[src/rtl/boot_mode_ctrl.sv]
// boot_mode_ctrl: boot / UART programming mode controller.
//
// Holds the CPU in reset for a settle period after reset or after a programming
// session, runs the CPU, and switches to UART programming mode when the
// programming button is held long enough. Counts words written by the loader.
//
// Optional feature: define BOOT_TIMEOUT_EN to add a programming idle timeout
// that moves to a sticky error state (err_o=1) when the loader goes quiet.
//
// Ports:
//   clock       - single clock, rising edge
//   rst         - asynchronous active-high reset
//   start_pg    - raw programming button (asynchronous)
//   upg_wen_i   - UART loader write strobe (asynchronous)
//   upg_done_i  - UART loader done level (asynchronous)
//   upg_rst_o   - UART loader reset (1 = held in reset), registered
//   cpu_rst_o   - CPU core reset (1 = held in reset), registered
//   state_o     - current state encoding
//   word_cnt_o  - words received in the current or last session
//   err_o       - programming timeout flag (sticky until next session)

module boot_mode_ctrl #(
    parameter int unsigned DEBOUNCE_CYC = 100000,
    parameter int unsigned SETTLE_CYC   = 16,
    parameter int unsigned TIMEOUT_CYC  = 50000000
) (
    input  logic        clock,
    input  logic        rst,
    input  logic        start_pg,
    input  logic        upg_wen_i,
    input  logic        upg_done_i,
    output logic        upg_rst_o,
    output logic        cpu_rst_o,
    output logic [2:0]  state_o,
    output logic [15:0] word_cnt_o,
    output logic        err_o
);

    typedef enum logic [2:0] {
        StSettle   = 3'd0,
        StRun      = 3'd1,
        StDebounce = 3'd2,
        StProg     = 3'd3,
        StErr      = 3'd4
    } state_e;

    localparam logic [31:0] SettleLoad   = 32'(SETTLE_CYC - 1);
    localparam logic [31:0] DebounceLoad = 32'(DEBOUNCE_CYC - 1);

    // Input synchronizers plus one extra flop per strobe for edge detection.
    logic [1:0] start_sync_q, wen_sync_q, done_sync_q;
    logic       wen_prev_q, done_prev_q;
    logic       start_s, wen_rise, done_rise;

    always_ff @(posedge clock or posedge rst) begin
        if (rst) begin
            start_sync_q <= 2'b00;
            wen_sync_q   <= 2'b00;
            done_sync_q  <= 2'b00;
            wen_prev_q   <= 1'b0;
            done_prev_q  <= 1'b0;
        end else begin
            start_sync_q <= {start_sync_q[0], start_pg};
            wen_sync_q   <= {wen_sync_q[0], upg_wen_i};
            done_sync_q  <= {done_sync_q[0], upg_done_i};
            wen_prev_q   <= wen_sync_q[1];
            done_prev_q  <= done_sync_q[1];
        end
    end

    assign start_s   = start_sync_q[1];
    // done_prev tracks the level in every state, so a done already high on
    // PROG entry produces no edge until it falls and rises again.
    assign wen_rise  = wen_sync_q[1] & ~wen_prev_q;
    assign done_rise = done_sync_q[1] & ~done_prev_q;

    state_e      state_q, state_d;
    logic [31:0] cnt_q, cnt_d;
    logic [15:0] word_q, word_d;
    logic        from_err_q, from_err_d;   // DEBOUNCE was entered from ERR
    logic        cpu_rst_q, cpu_rst_d;
    logic        upg_rst_q, upg_rst_d;

`ifdef BOOT_TIMEOUT_EN
    localparam logic [31:0] TimeoutLoad = 32'(TIMEOUT_CYC - 1);
    logic [31:0] idle_q, idle_d;
    logic        err_q, err_d;
`else
    logic unused_timeout;
    assign unused_timeout = ^TIMEOUT_CYC;
`endif

    always_comb begin
        state_d    = state_q;
        cnt_d      = cnt_q;
        word_d     = word_q;
        from_err_d = from_err_q;
`ifdef BOOT_TIMEOUT_EN
        idle_d     = idle_q;
        err_d      = err_q;
`endif
        case (state_q)
            StSettle: begin
                if (cnt_q == 32'd0) begin
                    state_d = StRun;
                end else begin
                    cnt_d = cnt_q - 32'd1;
                end
            end
            StRun: begin
                if (start_s) begin
                    state_d    = StDebounce;
                    cnt_d      = DebounceLoad;
                    from_err_d = 1'b0;
                end
            end
            StDebounce: begin
                if (!start_s) begin
                    state_d = from_err_q ? StErr : StRun;
                end else if (cnt_q == 32'd0) begin
                    state_d = StProg;
                    word_d  = 16'd0;
`ifdef BOOT_TIMEOUT_EN
                    idle_d  = TimeoutLoad;
                    err_d   = 1'b0;
`endif
                end else begin
                    cnt_d = cnt_q - 32'd1;
                end
            end
            StProg: begin
                // A write edge counts even when done arrives in the same cycle.
                if (wen_rise && (word_q != 16'hFFFF)) begin
                    word_d = word_q + 16'd1;
                end
                if (done_rise) begin
                    state_d = StSettle;
                    cnt_d   = SettleLoad;
`ifdef BOOT_TIMEOUT_EN
                end else if (wen_rise) begin
                    idle_d = TimeoutLoad;
                end else if (idle_q == 32'd0) begin
                    state_d = StErr;
                    err_d   = 1'b1;
                end else begin
                    idle_d = idle_q - 32'd1;
`endif
                end
            end
`ifdef BOOT_TIMEOUT_EN
            StErr: begin
                if (start_s) begin
                    state_d    = StDebounce;
                    cnt_d      = DebounceLoad;
                    from_err_d = 1'b1;
                end
            end
`endif
            default: begin
                state_d = StSettle;
                cnt_d   = SettleLoad;
            end
        endcase

        // Outputs follow the next state so they are registered alongside it.
        cpu_rst_d = 1'b1;
        upg_rst_d = 1'b1;
        case (state_d)
            StRun:      cpu_rst_d = 1'b0;
            StDebounce: cpu_rst_d = from_err_d;
            StProg:     upg_rst_d = 1'b0;
            default: begin
                cpu_rst_d = 1'b1;
                upg_rst_d = 1'b1;
            end
        endcase
    end

    always_ff @(posedge clock or posedge rst) begin
        if (rst) begin
            state_q    <= StSettle;
            cnt_q      <= SettleLoad;
            word_q     <= 16'd0;
            from_err_q <= 1'b0;
            cpu_rst_q  <= 1'b1;
            upg_rst_q  <= 1'b1;
        end else begin
            state_q    <= state_d;
            cnt_q      <= cnt_d;
            word_q     <= word_d;
            from_err_q <= from_err_d;
            cpu_rst_q  <= cpu_rst_d;
            upg_rst_q  <= upg_rst_d;
        end
    end

`ifdef BOOT_TIMEOUT_EN
    always_ff @(posedge clock or posedge rst) begin
        if (rst) begin
            idle_q <= TimeoutLoad;
            err_q  <= 1'b0;
        end else begin
            idle_q <= idle_d;
            err_q  <= err_d;
        end
    end
    assign err_o = err_q;
`else
    assign err_o = 1'b0;
`endif

    assign state_o    = state_q;
    assign word_cnt_o = word_q;
    assign cpu_rst_o  = cpu_rst_q;
    assign upg_rst_o  = upg_rst_q;

endmodule

[config.mk]
export PLATFORM = asap7
export DESIGN_NAME = boot_mode_ctrl
export DESIGN_NICKNAME = d
export VERILOG_FILES = /design/src/rtl/boot_mode_ctrl.sv
export SDC_FILE = /design/constraint.sdc
export NUM_CORES = 1
export LEC_CHECK = 0
export BUFFER_PORTS_ARGS = -buffer_cell BUFx2_ASAP7_75t_R
export CAP_MARGIN = 20
export CORE_AREA = 0.8 0.8 15.6 15.8
export CORNER = BC
export CTS_CLUSTER_DIAMETER = 40
export DETAILED_ROUTE_END_ITERATION = 8
export DIE_AREA = 0 0 16.4 16.6
export PLACE_DENSITY = 0.46
export REMOVE_ABC_BUFFERS = 1
export SYNTH_ARGS = -nofsm -noshare
export SYNTH_HDL_FRONTEND = slang
export SYNTH_SLANG_ARGS = --single-unit
[constraint.sdc]
# times in ps, capacitances in fF
create_clock -name clock -period 235 [get_ports clock]
set_input_delay 47 -clock clock [delete_from_list [all_inputs] [get_ports clock]]
set_output_delay 47 -clock clock [all_outputs]
set_load 2 [all_outputs]
==> summary.txt, run 1 <==
outcome: completed
Top FF cell, synth: DFFASRHQNx1
final instance area: 65.6 µm²
Cells after Synth: 367
Worst-Skew Late Latency: 48 ps
arrival time at the worst endpoint: 263 ps
Tightest Pin Transition: 95.2 ps
Slowest cell on crit path: DFFASRHQNx1
Rel. slew slack: 70.3%
vias in the first global route: 3533
area leader, netlist: DFFASRHQNx1
Overflow after GRT: 0
share of the yosys chip area belonging to registers: 44.0%
Starting Density: 24.4%
CORE AREA: 219 µm²
first-pass GRT wire length: 1790 µm
Max Slew Vio Count: 0
Yosys Warn Count: 1
IO Pins: 27
DIE AREA: 272 µm²
post-placement cell count: 594
CP Max Fanout: 19
# rows: 55
Syn Area/Cell: 0.146 µm²
number of synthesized register bits: 62
n_diodes: 0
Worst-path clk slew: 18 ps
CTS Sinks: 62
Adder-Cell Fraction of Synth Area: 0%
post-synthesis cell type count: 40
post-cts sizing count: 0
GRT Util Overall: 5.22%
CP Cell Sequence: INVx3 -> OA211x2 -> OAI21x1 -> BUFx6f -> AND5x1 -> XNOR2x2 -> AND2x2
worst hold stages: 2
Hold Fails Final Rpt: 0
critical path endpoint category: flop
post-layout minimum cycle time: 230 ps
I/O Buffers: 25
Nets: 504
gpl congestion: 0.539
initial DRC count: 81
residual DRC count: 0
CP max stage delay: 63 ps
DR vias: 3828
top cells by count, synth: DFFASRHQNx1 (62), INVx1 (49), AND3x1 (29)
number of nets with antenna violations after routing: 0
CTS Root Cell: BUFx4
Lkg Pwr: 37.0 nW
die width: 16.4 µm
Post-Syn Area: 53.4 µm²
count leader, synth: DFFASRHQNx1
vias per std cell: 6.23
total wire length: 1110 µm
CTS tree: built
DRT Pass-1 Iters: 2
top post-synthesis cells by area: DFFASRHQNx1 (44%), AND3x1 (4.7%), INVx1 (4.0%), AND2x2 (3.4%), AND4x1 (3.4%)
R2R cell count: 7
compound-cell area share of the yosys netlist: 15.6%
pin count of the biggest net entering global routing: 24
fillcell total: 1033
post-detail-place hpwl: 836 µm
fraction of layout cells with a size suffix above 1: 33.7%
area share of the leading cell type in the synthesized netlist: 44.0%
Die Span Y: 16.6 µm
worst vdd ir: 0.00581 V
Achievable Freq: 4.35 GHz
H-tree levels: 3
CP required: 268 ps
fin crit share: 97.7%
Setup violations, final: 0
PD cells: 25600 nW/µm²
RSZ-0062 raised after global routing: false
DR WL/cell: 1.81 µm
Worst Setup Start Kind: flop
simple-gate share of the synthesized area: 28.1%
Longest Clk Path Bufs: 2
crit path setup slack, layout: 5.37 ps
number of max-cap violations: 0
worst hold path type: primary input to flop
Placed Instance Area: 63.6 µm²
WS Path Type: flop to flop
Synth async-reset ratio: 100%
setup TNS: 0 ps
Post-Layout Cell Count: 614
area delta synth->final: 22.8%
clock skew: 3.48 ps
worst slack at placement: 9.93 ps
TritonCTS buffer count: 9
xor and xnor area share after synthesis: 4.34%
largest family of logic cells by synthesized area: simple AND/OR/NAND/NOR gates
timing repair:
action,4_1_cts,5_1_grt
setup endpoints to repair,0,5
hold buffers,3,0
setup buffers,0,1
endpoints found under the hold margin,3,0
power breakdown:
| group | internal, mW | switching (mW) | leakage [nW] |
|---|---|---|---|
| Combinational | 0.448 | 0.474 | 29.2 |
| Clock | 0.127 | 0.167 | 1.24 |
| Sequential | 0.400 | 0.0618 | 6.61 |
area by class of cell:
class / instances / area, µm² / share of cell area [%]
clock inverter: 6 / 0.539 / 0.822
timing repair buffer: 76 / 6.42 / 9.78
sequential: 62 / 23.5 / 35.8
inverter: 52 / 2.42 / 3.69
tap: 110 / 3.21 / 4.89
clock buffer: 10 / 1.09 / 1.67
tie: 63 / 2.76 / 4.20
multi-input combinational: 235 / 25.7 / 39.1
state kept, by name, indices dropped and copies added, names as in the netlist, 2 cells and up:
name	count
state_o	3
cnt_q	32
start_sync_q	2
wen_sync_q	2
word_cnt_o	16
done_sync_q	2
critical path: cells and delay by family (launching register included):
family	cells	cell delay (ps)
AO/OA/AOI/OAI	2	44
XOR/XNOR	1	23
buffers and inverters	2	31
flip-flops	1	63
AND/OR/NAND/NOR	2	48
metal layers:
metal / part of all wire [%] / wire length [µm] / track usage, %
M2: 42 / 471 / 12.2
M3: 50 / 552 / 10.1
M4: 5.0 / 56 / 1.42
M5: 3.0 / 33 / 1.86
M6: 0 / 0 / 0
M7: 0 / 0 / 0
final timing paths:
| kind | startpoint | end | slack, ps |
|---|---|---|---|
| worst max-delay path | state_o[0] | cnt_q[20] | 5 |
| worst min register to register | start_sync_q[0] | start_sync_q[1] | 31 |
| min in group asynchronous | rst | word_cnt_o[9] | 14 |
| max in group asynchronous | rst | cnt_q[14] | 158 |
| worst max register to register | state_o[0] | cnt_q[20] | 5 |
| worst min-delay path | start_pg | start_sync_q[0] | 8 |
cells by family (layout without fill, tap and decap cells):
kind of cell,after synthesis,in the layout
buffers and inverters,68,144
and+or+nand+nor,147,147
AOI/OAI and AO/OA,74,74
xor gates and xnor gates,14,14
other,2,63
DFF,62,62
cells in the final DEF (no fill, tap or decap), types with 6 or more instances in the layout:
cell	count
INVx1	48
OA211x2	8
TIEHIx1	62
BUFx2	28
AO21x1	21
AOI21x1	8
DFFASRHQNx1	62
XNOR2x2	8
OR4x1	7
BUFx4	9
NOR2x1	6
AND3x1	29
AND4x1	18
OA21x2	15
AND2x2	21
NAND2x1	18
OAI21x1	13
OR3x1	13
BUFx3	45
AND5x1	10
stage by stage:
stage	total power, mW	util [%]	hold slack (ps)
floorplan	1.17	-	30.8
global placement	1.38	29.1	31.0
detailed placement	1.39	29.1	31.1
CTS	1.69	29.9	5.63
global route	1.75	30.0	3.79
finish	1.68	30.0	8.14
Note: power is estimated with default switching activity, not from simulation.
==> run 2, diff against run 1 <==
--- a/config.mk
+++ b/config.mk
@@ -12,7 +12,6 @@
 export CTS_CLUSTER_DIAMETER = 40
 export DETAILED_ROUTE_END_ITERATION = 8
 export DIE_AREA = 0 0 16.4 16.6
-export PLACE_DENSITY = 0.46
 export REMOVE_ABC_BUFFERS = 1
 export SYNTH_ARGS = -nofsm -noshare
 export SYNTH_HDL_FRONTEND = slang
==> constraint.sdc (replaced) <==
# times in ps, capacitances in fF
create_clock -name clock -period 190 [get_ports clock]
set_input_delay 38 -clock clock [delete_from_list [all_inputs] [get_ports clock]]
set_output_delay 38 -clock clock [all_outputs]
set_load 2 [all_outputs]
==> run 2 against run 1 <==
Net effect:
- the run now ends with setup timing unresolved
- clock power grew 32%
- core utilization grew 4.5 points
- setup slack lost 37 ps
==> summary.txt, run 2 (same netlist as run 1, synthesis figures left out) <==
Setup violations, final: 52
Tightest Pin Transition: 68.6 ps
crit path setup slack, layout: -31.9 ps
Placed Instance Area: 69.1 µm²
GRT Util Overall: 5.51%
TritonCTS buffer count: 9
Crit path max-delay family: compound AO/OA/AOI/OAI gates
fillcell total: 1018
CTS tree: built
Max Slew Vio Count: 0
Rel. slew slack: 78.6%
number of max-cap violations: 0
Worst-path clk slew: 16 ps
Overflow after GRT: 0
Post-Layout Cell Count: 695
WL M3: 616 µm
DR vias: 4249
Nets: 586
most used cell, CP: BUFx6f
vias per std cell: 6.11
Achievable Freq: 4.51 GHz
Slowest cell on crit path: DFFASRHQNx1
die width: 16.4 µm
CP required: 223 ps
arrival time at the worst endpoint: 255 ps
Longest Clk Path Bufs: 2
DR WL/cell: 1.71 µm
CTS Sinks: 62
worst slack at placement: -30.3 ps
critical path endpoint category: flop
post-detail-place hpwl: 872 µm
initial DRC count: 70
Die Span Y: 16.6 µm
area delta synth->final: 41.4%
fin crit share: 117%
gpl congestion: 0.565
most frequent cells in the layout: BUFx3 (103), DFFASRHQNx1 (62), TIEHIx1 (62)
CP Buf/Inv Count: 4
final instance area: 75.6 µm²
end of the worst register-to-register path: cnt_q[26]
r2r setup slk: -32 ps
post-placement cell count: 653
max reg flops: 32
PD cells: 31400 nW/µm²
fraction of layout cells with a size suffix above 1: 45.0%
DRT Pass-1 Iters: 3
DIE AREA: 272 µm²
Reg with most FFs: cnt_q
most common cell after layout, fill and taps aside: BUFx3
# rows: 55
vias in the first global route: 4062
Worst Setup Start Kind: flop
n_diodes: 0
M4 wire length: 81 µm
Lkg Pwr: 51.1 nW
Starting Density: 24.4%
first-pass GRT wire length: 1920 µm
CP max stage delay: 51 ps
top sig layer: M5
CTS Root Cell: BUFx4
residual DRC count: 0
CORE AREA: 219 µm²
I/O Buffers: 25
Final Util: 34.5%
setup TNS: -1072 ps
number of nets with antenna violations after routing: 0
CP Max Fanout: 7
outcome: complete, but fails checks
H-tree levels: 3
post-layout minimum cycle time: 222 ps
WS Path Type: flop to flop
worst vdd ir: 0.00759 V
Hold Fails Final Rpt: 0
Worst-Skew Late Latency: 47 ps
M2 WL: 464 µm
pin count of the biggest net entering global routing: 28
R2R cell count: 9
clock skew: 3.14 ps
CP Cell Sequence: BUFx6f -> INVx4 -> OA211x2 -> OAI21x1 -> BUFx3 -> BUFx6f -> AND4x1 -> AND3x1 -> OA21x2
worst hold path type: primary input to asynchronous set/reset pin
Reg-to-Reg Start: state_o[1]
total wire length: 1190 µm
failing checks: setup timing
RSZ-0062 raised after global routing: true
IO Pins: 27
## run 2: changes by cell type in the layout (fill, tap and decap cells not counted), sizes merged
cell  delta
AND2     +1
INV      -4
BUF     +83
AO21     +1
## run 2: report_power, final
part	internal, mW	switching (mW)	total, mW
Sequential	0.495	0.0668	0.561
Clock	0.208	0.181	0.389
Combinational	0.755	0.667	1.42
## run 2: worst max path at each step
stage,start,endpoint,cells after the start
after floorplan,cnt_q[0],word_cnt_o[3],5
after global placement,state_o[1],word_cnt_o[11],6
after detailed placement,state_o[1],word_cnt_o[11],6
after CTS,state_o[1],cnt_q[9],9
after global routing,state_o[1],cnt_q[26],9
final,state_o[1],cnt_q[26],9
## run 2: final cells by class
type / instances / area (µm²) / area share [%]
Clock buffer: 13 / 1.57 / 2.08
Clock inverter: 2 / 0.175 / 0.232
Inverter: 52 / 2.43 / 3.22
Multi-Input combinational cell: 237 / 27.3 / 36.1
Sequential cell: 62 / 23.5 / 31.1
Tap cell: 110 / 3.21 / 4.25
Tie cell: 63 / 2.76 / 3.65
Timing Repair Buffer: 156 / 14.6 / 19.4
## run 2: repair_timing
action | CTS | global route
hold buffers | 6 | 0
hold endpoints to repair | 3 | 0
gates resized for setup | 22 | 17
pin swaps | 29 | 18
endpoints found under the setup margin | 53 | 54
cloned | 4 | 0
setup buffers | 9 | 8
## run 2: per-stage QoR
step | total power [mW] | hold slack (ps)
after floorplan | 1.45 | 28.0
after global placement | 1.84 | 31.5
after detailed placement | 1.85 | 31.1
after CTS | 2.31 | 2.42
after global routing | 2.45 | 1.20
final | 2.37 | 3.57
## run 2: routing by layer
metal  vias up  GRT usage, %
M7           -             0
M4          26          1.74
M3         178          11.2
M2        2405          12.2
M6           0             0
M1        1640             -
M5           0          1.65
==> run 3, diff against run 2 <==
--- a/config.mk
+++ b/config.mk
@@ -12,6 +12,7 @@
 export CTS_CLUSTER_DIAMETER = 40
 export DETAILED_ROUTE_END_ITERATION = 8
 export DIE_AREA = 0 0 16.4 16.6
+export GPL_TIMING_DRIVEN = 0
 export REMOVE_ABC_BUFFERS = 1
 export SYNTH_ARGS = -nofsm -noshare
 export SYNTH_HDL_FRONTEND = slang
==> run 3 against run 2 <==
Net effect:
- the run still ends with setup timing unresolved
- core utilization shrank 1.0 points
- final area shrank 2.9%
- largest cell class unchanged
- maximum frequency grew 1.4%
- clock skew shrank 0.85 ps
==> summary.txt, run 3 (same netlist as run 1, synthesis figures left out) <==
outcome: complete, but fails checks
failing checks: setup timing
Reg with most FFs: cnt_q
worst hold path type: primary input to asynchronous set/reset pin
Final Util: 33.5%
CP Max Fanout: 5
Die Span Y: 16.6 µm
IO Pins: 27
DR WL/cell: 1.77 µm
most frequent cells in the layout: BUFx3 (76), DFFASRHQNx1 (62), TIEHIx1 (62)
max reg flops: 32
worst vdd ir: 0.00795 V
total wire length: 1160 µm
Lkg Pwr: 47.4 nW
WS Path Type: flop to flop
RSZ-0062 raised after global routing: true
DR vias: 4151
TritonCTS buffer count: 9
end of the worst register-to-register path: cnt_q[0]
fillcell total: 969
CP required: 222 ps
Longest Clk Path Bufs: 2
area delta synth->final: 37.3%
Storage cell area: 23.5 µm²
vias per std cell: 6.31
Multi-input gate area: 28.6 µm²
crit path setup slack, layout: -29.0 ps
Overflow after GRT: 0
critical path endpoint category: flop
CORE AREA: 219 µm²
n_diodes: 0
initial DRC count: 91
PD cells: 32200 nW/µm²
Worst Setup Start Kind: flop
die width: 16.4 µm
number of nets with antenna violations after routing: 0
most common cell after layout, fill and taps aside: BUFx3
Hold Fails Final Rpt: 0
# rows: 55
arrival time at the worst endpoint: 251 ps
H-tree levels: 3
R2R cell count: 10
CTS Sinks: 62
Reg-to-Reg Start: state_o[0]
r2r setup slk: -29 ps
pin count of the biggest net entering global routing: 38
Rel. slew slack: 63.7%
Power, Total: 2.36 mW
Worst-path clk slew: 15 ps
gpl congestion: 0.531
post-layout minimum cycle time: 219 ps
Max Slew Vio Count: 0
Worst-Skew Late Latency: 46 ps
CTS Root Cell: BUFx4
CTS tree: built
fin crit share: 115%
residual DRC count: 0
Achievable Freq: 4.57 GHz
first-pass GRT wire length: 1870 µm
I/O Buffers: 25
clock skew: 2.28 ps
number of max-cap violations: 0
GRT Util Overall: 5.26%
Tightest Pin Transition: 116 ps
post-detail-place hpwl: 694 µm
fraction of layout cells with a size suffix above 1: 43.2%
setup TNS: -1148 ps
DRT Pass-1 Iters: 3
DIE AREA: 272 µm²
vias in the first global route: 3938
Nets: 551
Setup violations, final: 51
Starting Density: 24.4%
[run 3: changes by cell type in the layout (fill, tap and decap cells not counted), moves of 3 or more]
cell | previous run | this run
BUFx3 | 103 | 76
AND3x4 | 0 | 3
BUFx6f | 24 | 13
AND4x1 | 16 | 12
AND3x1 | 29 | 26
AND2x4 | 7 | 11
AND4x2 | 2 | 6
AND2x2 | 18 | 13
[run 3: area by class of cell]
type                    count  area share, %
tie cells                  63           3.76
flip-flops and latches     62           32.0
repair buffers            120           15.1
multi-input cells         238           39.0
well taps                 110           4.37
clock buffers              13           2.37
inverters                  52           3.34
[run 3: worst max-delay path by stage]
stage                     depth (start not counted)             to        from  slack, ps
after floorplan                                   5  word_cnt_o[3]    cnt_q[0]        -71
after global placement                            5  word_cnt_o[7]    cnt_q[0]       -101
after detailed placement                          5  word_cnt_o[7]    cnt_q[0]       -102
after CTS                                         7      cnt_q[11]    cnt_q[3]        -26
after global routing                             10       cnt_q[0]  state_o[1]        -33
final                                            10       cnt_q[0]  state_o[0]        -29
[run 3: timing repair]
item / CTS / global route
cloned: 3 / 2
pin swaps: 50 / 29
setup buffers: 73 / 14
resized for setup: 37 / 8
setup endpoints to repair: 51 / 52
hold endpoints to repair: 3 / 0
hold buffers: 6 / 0
[run 3: critical path, cell delays in order (launching register included)]
cell and delay [ps]:
DFFASRHQNx1 49, BUFx3 21, XOR2x2 20, AND2x4 14
OAI21x1 16, BUFx6f 19, BUFx6f 14, NAND2x2 9
BUFx6f 17, NAND2x2 6, OA21x2 16
[run 3: through the flow]
stage / hold WS (ps) / std cells / setup slack (ps) / area [µm²]
after detailed placement: 31.8 / 548 / -102 / 59.7
final: 7.87 / 658 / -29.0 / 73.3
after global placement: 31.6 / 547 / -101 / 59.4
after floorplan: 28.0 / 412 / -71.3 / 54.4
after CTS: 9.89 / 643 / -26.3 / 71.6
after global routing: 8.26 / 658 / -33.5 / 73.3
[run 3: power by group]
group	switching [mW]	internal [mW]
sequential	0.0739	0.495
clock	0.165	0.230
combinational	0.687	0.711
total	0.927	1.44
[run 3: metal layers]
metal | global-route usage, % | routed length (µm) | vias to the layer above | share of wire (%)
M1 | - | - | 1566 | -
M3 | 10.9 | 608 | 203 | 52
M6 | 0 | 0 | 0 | 0
M5 | 1.52 | 26 | 0 | 2.2
M4 | 1.52 | 85 | 27 | 7.3
M7 | 0 | 0 | - | 0
M2 | 11.6 | 442 | 2355 | 38
